<file path="src/rtl/mips_muldiv_pkg.sv">
// Shared definitions for the mips_muldiv block.
// Contents:
//   op_e     - operation encoding driven on the op input
//   state_e  - sequencer states IDLE / RUN / FIX
//   WIDTH    - datapath width
//   ITER     - number of shift iterations per operation
//   op_is_div / op_is_signed - decode helpers for an op value
package mips_muldiv_pkg;

    localparam int WIDTH = 32;
    localparam int ITER  = 32;

    typedef enum logic [1:0] {
        OP_MULT  = 2'b00,
        OP_MULTU = 2'b01,
        OP_DIV   = 2'b10,
        OP_DIVU  = 2'b11
    } op_e;

    typedef enum logic [1:0] {
        IDLE = 2'd0,
        RUN  = 2'd1,
        FIX  = 2'd2
    } state_e;

    function automatic logic op_is_div(input logic [1:0] op);
        return (op == OP_DIV) || (op == OP_DIVU);
    endfunction

    function automatic logic op_is_signed(input logic [1:0] op);
        return (op == OP_MULT) || (op == OP_DIV);
    endfunction

endpackage

</file>
<file path="src/rtl/mips_muldiv_if.sv">
// Bus bundle between the datapath/control unit and the mul/div unit.
// Signals:
//   start, op, a, b      - operation launch and operands
//   hi_we, lo_we, wdata  - MTHI / MTLO writes
//   hi, lo               - architectural HI / LO
//   busy, done, div_zero - status back to control
// Modports: master (datapath side), slave (mul/div unit).
interface mips_muldiv_if #(
    parameter int WIDTH = 32
);
    logic             start;
    logic [1:0]       op;
    logic [WIDTH-1:0] a;
    logic [WIDTH-1:0] b;
    logic             hi_we;
    logic             lo_we;
    logic [WIDTH-1:0] wdata;
    logic [WIDTH-1:0] hi;
    logic [WIDTH-1:0] lo;
    logic             busy;
    logic             done;
    logic             div_zero;

    modport master (
        output start, op, a, b, hi_we, lo_we, wdata,
        input  hi, lo, busy, done, div_zero
    );

    modport slave (
        input  start, op, a, b, hi_we, lo_we, wdata,
        output hi, lo, busy, done, div_zero
    );
endinterface

</file>
<file path="src/rtl/mips_muldiv_iter.sv">
// One combinational iteration of the shift-add multiplier or the
// restoring shift-subtract divider.
// Ports:
//   mode_div_i - 0: multiply step, 1: divide step
//   acc_i      - upper half of the working register (partial product / remainder)
//   in_bit_i   - multiply: current multiplier LSB; divide: next dividend MSB
//   opnd_i     - multiplicand / divisor
//   acc_o      - next upper half
//   q_bit_o    - multiply: bit shifted into the lower half; divide: quotient bit
module muldiv_iter #(
    parameter int WIDTH = 32
) (
    input  logic             mode_div_i,
    input  logic [WIDTH-1:0] acc_i,
    input  logic             in_bit_i,
    input  logic [WIDTH-1:0] opnd_i,
    output logic [WIDTH-1:0] acc_o,
    output logic             q_bit_o
);
    logic [WIDTH:0] sum;
    logic [WIDTH:0] shifted;
    logic [WIDTH:0] diff;

    always_comb begin
        sum     = {1'b0, acc_i} + (in_bit_i ? {1'b0, opnd_i} : '0);
        shifted = {acc_i, in_bit_i};
        // Remainder is always below the divisor, so the MSB of diff is a
        // true borrow flag: set exactly when shifted < divisor.
        diff    = shifted - {1'b0, opnd_i};
        acc_o   = sum[WIDTH:1];
        q_bit_o = sum[0];
        if (mode_div_i) begin
            if (!diff[WIDTH]) begin
                acc_o   = diff[WIDTH-1:0];
                q_bit_o = 1'b1;
            end else begin
                acc_o   = shifted[WIDTH-1:0];
                q_bit_o = 1'b0;
            end
        end
    end
endmodule

</file>
<file path="src/rtl/mips_muldiv.sv">
// Multi-cycle MULT/MULTU/DIV/DIVU unit with architectural HI/LO.
// Ports:
//   clk   - rising-edge clock
//   rst_n - synchronous active-low reset
//   bus   - mips_muldiv_if.slave (operation launch, MTHI/MTLO, HI/LO, status)
//
// state | meaning
// ------+-----------------------------------------------------------
// IDLE  | waiting for start; MTHI/MTLO accepted when start=0
// RUN   | one shift iteration per cycle, WIDTH iterations
// FIX   | sign/zero fix-up, write HI/LO, pulse done
module mips_muldiv #(
    parameter int WIDTH = 32,
    parameter int CNT_W = 6
) (
    input  logic          clk,
    input  logic          rst_n,
    mips_muldiv_if.slave  bus
);
    import mips_muldiv_pkg::*;

    state_e             state_q, state_d;
    logic [CNT_W-1:0]   cnt_q, cnt_d;
    logic [WIDTH-1:0]   acc_hi_q, acc_hi_d;
    logic [WIDTH-1:0]   acc_lo_q, acc_lo_d;
    logic [WIDTH-1:0]   opnd_q, opnd_d;
    logic [WIDTH-1:0]   a_raw_q, a_raw_d;
    logic [WIDTH-1:0]   hi_q, hi_d;
    logic [WIDTH-1:0]   lo_q, lo_d;
    logic               is_div_q, is_div_d;
    logic               neg_q, neg_d;
    logic               sign_a_q, sign_a_d;
    logic               b_zero_q, b_zero_d;
    logic               done_q, done_d;
    logic               div_zero_q, div_zero_d;

    logic               start_div, start_signed;
    logic               sa, sb;
    logic [WIDTH-1:0]   a_mag, b_mag;
    logic               iter_in_bit;
    logic [WIDTH-1:0]   iter_acc;
    logic               iter_q_bit;
    logic [2*WIDTH-1:0] prod_fix;
    logic [WIDTH-1:0]   quo_fix, rem_fix;

    localparam logic [CNT_W-1:0] CNT_LAST = CNT_W'(WIDTH - 1);

    assign start_div    = op_is_div(bus.op);
    assign start_signed = op_is_signed(bus.op);
    assign sa           = start_signed & bus.a[WIDTH-1];
    assign sb           = start_signed & bus.b[WIDTH-1];
    assign a_mag        = sa ? -bus.a : bus.a;
    assign b_mag        = sb ? -bus.b : bus.b;

    // Multiply walks the multiplier LSB-first; divide feeds dividend MSB-first.
    assign iter_in_bit  = is_div_q ? acc_lo_q[WIDTH-1] : acc_lo_q[0];

    muldiv_iter #(.WIDTH(WIDTH)) u_iter (
        .mode_div_i (is_div_q),
        .acc_i      (acc_hi_q),
        .in_bit_i   (iter_in_bit),
        .opnd_i     (opnd_q),
        .acc_o      (iter_acc),
        .q_bit_o    (iter_q_bit)
    );

    assign prod_fix = neg_q    ? -{acc_hi_q, acc_lo_q} : {acc_hi_q, acc_lo_q};
    assign quo_fix  = neg_q    ? -acc_lo_q : acc_lo_q;
    assign rem_fix  = sign_a_q ? -acc_hi_q : acc_hi_q;

    always_comb begin
        state_d    = state_q;
        cnt_d      = cnt_q;
        acc_hi_d   = acc_hi_q;
        acc_lo_d   = acc_lo_q;
        opnd_d     = opnd_q;
        a_raw_d    = a_raw_q;
        hi_d       = hi_q;
        lo_d       = lo_q;
        is_div_d   = is_div_q;
        neg_d      = neg_q;
        sign_a_d   = sign_a_q;
        b_zero_d   = b_zero_q;
        done_d     = 1'b0;
        div_zero_d = div_zero_q;

        case (state_q)
            IDLE: begin
                if (bus.start) begin
                    is_div_d   = start_div;
                    neg_d      = sa ^ sb;
                    sign_a_d   = sa;
                    b_zero_d   = (bus.b == '0);
                    a_raw_d    = bus.a;
                    acc_hi_d   = '0;
                    // Multiply: multiplier in the low half, multiplicand as operand.
                    // Divide: dividend in the low half, divisor as operand.
                    acc_lo_d   = start_div ? a_mag : b_mag;
                    opnd_d     = start_div ? b_mag : a_mag;
                    cnt_d      = '0;
                    div_zero_d = 1'b0;
                    state_d    = RUN;
                end else begin
                    if (bus.hi_we) hi_d = bus.wdata;
                    if (bus.lo_we) lo_d = bus.wdata;
                end
            end
            RUN: begin
                acc_hi_d = iter_acc;
                acc_lo_d = is_div_q ? {acc_lo_q[WIDTH-2:0], iter_q_bit}
                                    : {iter_q_bit, acc_lo_q[WIDTH-1:1]};
                cnt_d    = cnt_q + CNT_W'(1);
                if (cnt_q == CNT_LAST) state_d = FIX;
            end
            FIX: begin
                if (!is_div_q) begin
                    {hi_d, lo_d} = prod_fix;
                end else if (b_zero_q) begin
                    hi_d = a_raw_q;
                    lo_d = '1;
                end else begin
                    hi_d = rem_fix;
                    lo_d = quo_fix;
                end
                div_zero_d = is_div_q & b_zero_q;
                done_d     = 1'b1;
                state_d    = IDLE;
            end
            default: state_d = IDLE;
        endcase
    end

    always_ff @(posedge clk) begin
        if (!rst_n) begin
            state_q    <= IDLE;
            cnt_q      <= '0;
            acc_hi_q   <= '0;
            acc_lo_q   <= '0;
            opnd_q     <= '0;
            a_raw_q    <= '0;
            hi_q       <= '0;
            lo_q       <= '0;
            is_div_q   <= 1'b0;
            neg_q      <= 1'b0;
            sign_a_q   <= 1'b0;
            b_zero_q   <= 1'b0;
            done_q     <= 1'b0;
            div_zero_q <= 1'b0;
        end else begin
            state_q    <= state_d;
            cnt_q      <= cnt_d;
            acc_hi_q   <= acc_hi_d;
            acc_lo_q   <= acc_lo_d;
            opnd_q     <= opnd_d;
            a_raw_q    <= a_raw_d;
            hi_q       <= hi_d;
            lo_q       <= lo_d;
            is_div_q   <= is_div_d;
            neg_q      <= neg_d;
            sign_a_q   <= sign_a_d;
            b_zero_q   <= b_zero_d;
            done_q     <= done_d;
            div_zero_q <= div_zero_d;
        end
    end

    assign bus.hi       = hi_q;
    assign bus.lo       = lo_q;
    assign bus.busy     = (state_q != IDLE);
    assign bus.done     = done_q;
    assign bus.div_zero = div_zero_q;

endmodule

</file>
<file path="src/flat_wrapper.sv">
// flat-port wrapper written by rule: the top's interface ports become plain ports
module mips_muldiv_flat import mips_muldiv_pkg::*;
#(
    parameter int WIDTH = 32,
    parameter int CNT_W = 6
)
  (clk, rst_n, bus_start, bus_op, bus_a, bus_b, bus_hi_we, bus_lo_we, bus_wdata, bus_hi, bus_lo, bus_busy, bus_done, bus_div_zero);
  mips_muldiv_if #(.WIDTH(WIDTH)) bus_i ();
  input  logic clk;
  input  logic rst_n;
  input wire logic [$bits(bus_i.start)-1:0] bus_start;
  input wire logic [$bits(bus_i.op)-1:0] bus_op;
  input wire logic [$bits(bus_i.a)-1:0] bus_a;
  input wire logic [$bits(bus_i.b)-1:0] bus_b;
  input wire logic [$bits(bus_i.hi_we)-1:0] bus_hi_we;
  input wire logic [$bits(bus_i.lo_we)-1:0] bus_lo_we;
  input wire logic [$bits(bus_i.wdata)-1:0] bus_wdata;
  output wire logic [$bits(bus_i.hi)-1:0] bus_hi;
  output wire logic [$bits(bus_i.lo)-1:0] bus_lo;
  output wire logic [$bits(bus_i.busy)-1:0] bus_busy;
  output wire logic [$bits(bus_i.done)-1:0] bus_done;
  output wire logic [$bits(bus_i.div_zero)-1:0] bus_div_zero;
  assign bus_i.start = bus_start;
  assign bus_i.op = bus_op;
  assign bus_i.a = bus_a;
  assign bus_i.b = bus_b;
  assign bus_i.hi_we = bus_hi_we;
  assign bus_i.lo_we = bus_lo_we;
  assign bus_i.wdata = bus_wdata;
  assign bus_hi = bus_i.hi;
  assign bus_lo = bus_i.lo;
  assign bus_busy = bus_i.busy;
  assign bus_done = bus_i.done;
  assign bus_div_zero = bus_i.div_zero;
  mips_muldiv #(.WIDTH(WIDTH), .CNT_W(CNT_W)) u_core (.clk(clk), .rst_n(rst_n), .bus(bus_i));
endmodule
</file>
<file path="config.mk">
export PLATFORM = asap7
export DESIGN_NAME = mips_muldiv_flat
export DESIGN_NICKNAME = d
export VERILOG_FILES = /design/src/rtl/mips_muldiv_pkg.sv /design/src/rtl/mips_muldiv_if.sv /design/src/rtl/mips_muldiv_iter.sv /design/src/rtl/mips_muldiv.sv /design/src/flat_wrapper.sv
export SDC_FILE = /design/constraint.sdc
export NUM_CORES = 1
export LEC_CHECK = 0
export ABC_AREA = 1
export BUFFER_PORTS_ARGS = -buffer_cell BUFx2_ASAP7_75t_R
export CAP_MARGIN = 15
export CORE_ASPECT_RATIO = 1.2
export CORE_MARGIN = 1
export CORE_UTILIZATION = 45
export CORNER = WC
export CTS_BUF_LIST = BUFx4_ASAP7_75t_R
export CTS_CLUSTER_SIZE = 12
export DETAILED_ROUTE_END_ITERATION = 7
export MAX_ROUTING_LAYER = M5
export PLACE_DENSITY = 0.66
export SYNTH_ARGS = -nofsm -noshare
export SYNTH_HDL_FRONTEND = slang
export SYNTH_SLANG_ARGS = --single-unit
</file>
<file path="constraint.sdc">
# times in ps, capacitances in fF
create_clock -name clk -period 780 [get_ports clk]
set_clock_uncertainty 10 [all_clocks]
set_input_delay 234 -clock clk [delete_from_list [all_inputs] [get_ports clk]]
set_output_delay 234 -clock clk [all_outputs]
set_load 0.5 [all_outputs]
</file>
==> metrics.md, run 1 <==
| Metric | Value |
|---|---|
| Status | completed |
| Row count | 112 |
| FF+latch count, synth | 206 |
| DR vias/cell | 8.109 |
| Root Driver | BUFx4 |
| CP startpoint | u_core.is_div_q |
| Final Hold Vio Count | 0 |
| Warnings from Yosys | 1 |
| Inserted Diodes | 0 |
| Clock Latency Late Sink | 148 ps |
| Synth Flop Type | DFFHQNx1 |
| R2R Setup Slk | 15 ps |
| Detailed Place HPWL | 8.964 mm |
| Clk pwr share | 19.9% |
| P_int | 566.5 uW |
| DIE AREA | 891.0 sq um |
| RSZ-0062 raised after global routing | no |
| Largest net degree at the start of global routing | 75 |
| Switching part of the total | 41.25% |
| Global Route Usage Sum | 18.58% |
| PostCTS Resize Cnt | 0 |
| Critical path endpoint | u_core.acc_hi_q[28] |
| Worst Hold Class | reg2reg |
| Finished Core Util | 47.96% |
| First-pass GRT wire length | 15.61 mm |
| Combinational power share | 49.5% |
| TNS Setup | 0 ps |
| Final setup violation count | 0 |
| Setup crit start kind | flip-flop |
| GP Congestion | 0.7441 |
| Critical path data arrival time | 877 ps |
| CTS buffer count | 38 |
| Post-Syn Nets | 3309 |
| Port Buffers | 169 |
| CP required | 892 ps |
| Post-Route WL | 10.99 mm |
| Final Max Slew Viols | 0 |
| Avg Cell Area, Syn | 0.1089 sq um |
| Syn-to-layout area delta | 5.521% |
| TritonCTS Sinks | 206 |
| TritonCTS clock tree | built |
| Vias | 29390 |
| Chip height | 32.50 microns |
| Power per Cell Area | 2641 nW/um^2 |
| Core area | 767.5 sq um |
| Share of layout cells above drive strength 1 | 28.66% |
| Clk slew on worst S/H paths | 28 ps |
| Worst setup EP type | flip-flop |
| Tcrit/Tclk final | 98.06% |
| Longest Clk Path Bufs | 3 |
| Fmax | 1.307 GHz |
| Tmin final | 764.9 ps |
| Initial Utilization | 45.45% |
| Die Wd | 27.42 microns |
| Drt pass-1 iters | 4 |
| WL/cell | 3.032 microns |
| Mapped Cells | 3204 |
| Crit Reg-Reg Startpoint | u_core.is_div_q |
| Cell variety after synth | 41 |
| NetSw | 401.0 uW |
| # H-tree levels | 2 |
| Postcts setup bufs | 0 |
| DRC | 0 |
| Crit path kind | reg2reg |
| Routed Antenna Nets | 0 |
| Seq/Total Area, Yosys | 17.22% |
| # nets final | 3424 |
| Post-Syn Area | 348.8 sq um |
| R2r worst-path depth | 17 |
| Relative slew slack | 11.68% |
| Critical path peak fanout | 19 |
| Max-cap viol count | 0 |
| CTS Hold Buffers Added | 0 |
| DR iter-0 viols | 477 |
| Vias in the first global route | 24860 |
| Asr flop ratio synth | 0% |
| Reg2reg end | u_core.acc_hi_q[28] |
| Pin slew with the least headroom to its limit | 282.6 ps |
| Global route overflow | 0 |
| Leak pwr | 4566 nW |
| Sequential share of power | 30.6% |
| Maximum vdd ir drop | 0.001042 V |
| IO Pins | 170 |
[metrics by stage]
stage / power [mW] / worst slack (ps) / hold slack [ps] / cell area [sq um] / instances
2_1_floorplan: 0.7015 / 79.44 / 64.10 / 348.8 / 3204
6_report: 0.9721 / 15.13 / 69.99 / 368.1 / 3624
4_1_cts: 0.9628 / 21.69 / 68.76 / 367.9 / 3621
5_1_grt: 0.9973 / 1.323 / 69.98 / 368.1 / 3624
3_3_place_gp: 0.7768 / 32.32 / 66.97 / 361.9 / 3557
3_5_place_dp: 0.7784 / 27.20 / 68.61 / 361.9 / 3557
[cells by family after synthesis]
| family | Yosys count | share of synthesized area (%) |
|---|---|---|
| xor gates and xnor gates | 186 | 8.573 |
| buffers and inverters | 666 | 10.47 |
| adders and majority gates | 11 | 0.4556 |
| AOI/OAI and AO/OA | 1184 | 37.40 |
| and+or+nand+nor | 951 | 25.88 |
| DFF | 206 | 17.22 |
[how the worst min path moves through the flow]
stage / startpoint / to / slack, ps / cells past startpoint
after global routing: u_core.a_raw_q[25] / u_core.a_raw_q[25] / 70 / 1
after global placement: u_core.a_raw_q[25] / u_core.a_raw_q[25] / 67 / 1
final: u_core.a_raw_q[25] / u_core.a_raw_q[25] / 70 / 1
after floorplan: u_core.a_raw_q[1] / u_core.a_raw_q[1] / 64 / 1
after CTS: u_core.a_raw_q[25] / u_core.a_raw_q[25] / 69 / 1
after detailed placement: u_core.a_raw_q[25] / u_core.a_raw_q[25] / 69 / 1
[critical path: stages, from the launching register on]
cell and delay [ps]:
DFFHQNx3 116, BUFx2 69, INVx5 28, NAND2x2 22
NAND2x2 22, BUFx6f 50, NAND2x1 55, XOR2x2 76
NAND2x1 26, NOR2x1 29, INVx1 28, NOR2x1 33
NAND2x1 25, AOI21x1 33, OAI21x1 21, AOI21x1 22
OAI21x1 24, NAND2x1 24
[Yosys cell counts, types with 11 or more instances]
library cell	instances	share of area, %
AOI21x1	290	9.7
AO22x1	13	0.49
NOR3x1	14	0.64
NAND2x2	29	1.2
NAND2x1	243	6.1
OR3x1	58	1.5
INVx1	464	5.8
XNOR2x2	25	1.1
NOR2x1	303	7.6
DFFHQNx1	206	17
AO21x1	318	8.0
OAI21x1	254	8.5
NAND3x1	43	2.0
OR2x2	11	0.28
BUFx2	158	3.3
AND2x2	129	3.2
BUFx3	12	0.30
OAI22x1	21	0.88
AND3x1	79	2.0
AND4x1	23	0.67
XOR2x2	156	7.2
NOR2x2	14	0.59
OA21x2	220	6.4
AOI221x1	37	2.2
[sequential cells by signal (all words and copies together), names as in the netlist]
| name | count |
|---|---|
| u_core.state_q | 2 |
| u_core.acc_lo_q | 32 |
| u_core.sign_a_q | 1 |
| u_core.bus.lo | 32 |
| u_core.acc_hi_q | 32 |
| u_core.bus.hi | 32 |
| u_core.b_zero_q | 1 |
| u_core.bus.done | 1 |
| u_core.neg_q | 1 |
| u_core.is_div_q | 1 |
| u_core.bus.div_zero | 1 |
| u_core.opnd_q | 32 |
| u_core.a_raw_q | 32 |
| u_core.cnt_q | 6 |
[layer usage]
| metal | wire (microns) | vias up | track usage, % |
|---|---|---|---|
| M2 | 3953 | 16310 | 32.27 |
| M7 | 0 | - | - |
| M4 | 1025 | 264 | 2.290 |
| M3 | 5633 | 2046 | 31.02 |
| M6 | 0 | 0 | - |
| M5 | 377 | 0 | 3.150 |
| M1 | - | 10770 | - |
[layout by cell type, fill, tap and decap left out, types with 23 or more instances in the layout]
cell,n
AO21x1,318
AOI21x1,290
XNOR2x2,25
NAND2x2,29
NAND3x1,43
OA21x2,220
OR3x1,58
OAI21x1,254
BUFx2,244
AND4x1,23
XOR2x2,156
AOI221x1,37
INVx2,25
BUFx4,50
INVx1,455
AND2x2,129
NAND2x1,243
DFFHQNx1,203
AND3x1,79
NOR2x1,303
[power by group through the flow]
stage | sequential [mW] | clock, mW | combinational [mW]
after global placement | 0.305 | 0 | 0.472
final | 0.298 | 0.193 | 0.481
after detailed placement | 0.305 | 0 | 0.473
after global routing | 0.298 | 0.202 | 0.497
after CTS | 0.297 | 0.192 | 0.474
after floorplan | 0.297 | 0 | 0.405
[cell type report]
class	count	area [sq um]
clock buffers	50	5.103
clock inverters	14	0.8748
fillers	4297	399.4
inverters	473	21.07
multi-input cells	2332	252.2
flip-flops and latches	206	60.13
well taps	281	8.194
repair buffers	268	20.47
(Power assumes the default switching activity.)
==> run 2, diff against run 1 <==
Settings changed: CORE_UTILIZATION 45 to 60, PLACE_DENSITY 0.66 to 0.83.
==> run 2 against run 1 <==
Net effect: sequential power about the same; final cell count decreased by 2.2%; critical path depth unchanged; first-iteration DRC count increased by 18%; combinational power about the same; sequential cell count unchanged; global-route usage increased by 4.4 points; worst hold slack got worse by 1.5 ps; count of clock-buffer cells in the layout decreased by 2; routed wire length decreased by 6.4%; non-clock buffer count decreased by 1; fmax increased by 0.68%; critical path type unchanged; largest cell class unchanged.
==> metrics.md, run 2 (same netlist as run 1, synthesis figures left out) <==
| Metric | Value |
|---|---|
| Status | completed |
| TNS Setup | 0 ps (unchanged) |
| Final instance area | 365.5 sq um (-0.71%) |
| WL/cell | 2.902 microns (-4.3%) |
| Vias in the first global route | 26180 (+5.3%) |
| PostCTS Resize Cnt | 0 (unchanged) |
| Setup crit start kind | flip-flop |
| CP cell instances | BUFx2 -> INVx5 -> NAND2x2 -> NAND2x2 -> BUFx5 -> NAND2x1 -> XOR2x2 -> NAND2x1 -> NOR2x1 -> INVx1 -> NOR2x1 -> AOI21x1 -> INVx1 -> OAI21x1 -> AOI21x1 -> OAI21x1 -> NAND2x1 |
| Final Hold Vio Count | 0 (unchanged) |
| Critical path peak fanout | 19 (unchanged) |
| CP startpoint | u_core.is_div_q |
| Power per Cell Area | 2667 nW/um^2 (+0.97%) |
| Most frequent cells in the layout | INVx1 (455), AO21x1 (318), NOR2x1 (303) |
| Post-DP Area | 358.6 sq um (-0.91%) |
| Worst Hold Class | reg2reg |
| Hold slack final | 68.51 ps (-1.472 ps) |
| TritonCTS Sinks | 206 (unchanged) |
| DR iter-0 viols | 561 (+18%) |
| R2R Setup Slk | 20 ps (+5 ps) |
| # H-tree levels | 2 (unchanged) |
| Post-Place Cells | 3465 (-2.6%) |
| Largest net degree at the start of global routing | 63 (-16%) |
| Routed Antenna Nets | 0 (unchanged) |
| Dpl ws | 22.74 ps (-4.457 ps) |
| Post-Route WL | 10.28 mm (-6.4%) |
| Hold Crit Endpoint | u_core.a_raw_q[23] |
| DIE AREA | 682.2 sq um (-23%) |
| Finished Layout Cells | 3544 (-2.2%) |
| RSZ-0062 raised after global routing | no |
| GP Congestion | 0.7776 (+4.5%) |
| M2 WL | 3.188 mm (-19%) |
| Max incr delay on CP | 117 ps (about the same) |
| Syn-to-layout area delta | 4.773% |
| Final setup violation count | 0 (unchanged) |
| Final setup margin | 20.27 ps (+5.137 ps) |
| Clk slew on worst S/H paths | 29 ps (about the same) |
| Vias | 29830 (+1.5%) |
| Share of layout cells above drive strength 1 | 28.81% (+0.15 points) |
| Relative slew slack | 10.41% (-1.3 points) |
| Inserted Diodes | 0 (unchanged) |
| CP required | 889 ps (-3 ps) |
| FILL cells | 2919 (-32%) |
| Leak pwr | 4556 nW (-0.22%) |
| Initial Utilization | 60.60% (+15 points) |
| Tmin final | 759.7 ps (-5.137 ps) |
| Die Wd | 24.01 microns (-12%) |
| Crit-path slowest cell | DFFHQNx3 |
| IO Pins | 170 (unchanged) |
| Reg2reg end | u_core.acc_hi_q[28] |
| Worst path bufs/invs | 5 (+1) |
| Worst setup EP type | flip-flop |
| Root Driver | BUFx4 |
| Crit Reg-Reg Startpoint | u_core.is_div_q |
| Drt pass-1 iters | 4 (unchanged) |
| Detailed Place HPWL | 8.387 mm (-6.4%) |
| Clock Latency Late Sink | 147 ps (about the same) |
| R2r worst-path depth | 17 (unchanged) |
| Final Max Slew Viols | 0 (unchanged) |
| Worst hold stages | 1 (unchanged) |
| CP top delay family | buffers and inverters |
| TritonCTS clock tree | built |
| # nets final | 3424 (unchanged) |
| Most used cell, CP | NAND2x1 |
| M4 WL | 1.415 mm (+38%) |
| Max-cap viol count | 0 (unchanged) |
| DR vias/cell | 8.418 (+3.8%) |
| Wire length on M3 | 5.109 mm (-9.3%) |
| Most common cell after layout, fill and taps aside | INVx1 |
| Row count | 97 (-13%) |
| Tcrit/Tclk final | 97.40% (-0.66 points) |
| Core area | 575.6 sq um (-25%) |
| Port Buffers | 169 (unchanged) |
| DRC | 0 (unchanged) |
| Global Route Usage Sum | 23.02% (+4.4 points) |
| Crit path kind | reg2reg |
| Pin slew with the least headroom to its limit | 286.7 ps (+4.047 ps) |
| Maximum vdd ir drop | 0.001214 V (+16%) |
| Chip height | 28.41 microns (-13%) |
| Fmax | 1.316 GHz (+0.68%) |
| First-pass GRT wire length | 15.06 mm (-3.5%) |
| Global route overflow | 0 (unchanged) |
| CTS buffer count | 39 (+2.6%) |
| Longest Clk Path Bufs | 3 (unchanged) |
| Critical path data arrival time | 869 ps (-9 ps) |
| HP Start | u_core.a_raw_q[23] |
[run 2: cell types whose count changed in the layout (fill, tap and decap cells not counted)]
cell    before  now
INVx2       25   35
INVx5        1    2
BUFx5        8    9
BUFx3       10    5
BUFx4       50   48
BUFx2      244  252
BUFx6f       6    1
INVx4        3    2
[run 2: final cells by class]
class | count | area, sq um | share of cell area [%]
tap | 194 | 5.657 | 1.548
timing repair buffer | 267 | 20.00 | 5.473
clock buffer | 48 | 4.899 | 1.340
clock inverter | 24 | 1.487 | 0.4069
multi-input combinational | 2332 | 252.2 | 69.02
sequential | 206 | 60.13 | 16.45
inverter | 473 | 21.05 | 5.761
[run 2: worst max-delay path by stage]
stage,endpoint,slack (ps),cells past startpoint
floorplan,u_core.opnd_q[23],79,12
global placement,u_core.opnd_q[23],37,13
detailed placement,u_core.opnd_q[23],23,13
CTS,u_core.acc_hi_q[23],25,16
global route,u_core.acc_hi_q[24],5,17
finish,u_core.acc_hi_q[28],20,17
[run 2: routing by layer]
metal / global-route usage (%) / vias up / share of wire (%)
M1: - / 10780 / -
M2: 38.50 / 15910 / 31
M3: 37.75 / 2786 / 50
M4: 3.591 / 358 / 14
M5: 5.721 / 0 / 5.5
M6: - / 0 / 0
M7: - / - / 0
[run 2: through the flow]
step	util, %	total power [mW]
final	63.49	0.9746
after global routing	63.49	0.9954
after CTS	63.41	0.9613
after detailed placement	62.30	0.7728
after global placement	62.30	0.7666
after floorplan	-	0.7015
[run 2: power by group]
part,leakage [nW],switching (mW),internal [mW],total (mW)
combinational,3900,0.277,0.198,0.478
sequential,560,0.0226,0.274,0.297
clock,98.3,0.107,0.0923,0.199
[run 2: timing repair]
item | 4_1_cts | 5_1_grt
setup buffers | 0 | 7
endpoints found under the hold margin | 0 | 0
setup endpoints to repair | 0 | 4
hold buffers | 0 | 0
[run 2: worst register-to-register path, delay by kind of cell (launching register included)]
family	cells	stage delay (ps)
xor+xnor	1	77
buf+inv	5	212
compound gates	4	94
simple gates	7	225
flops	1	117
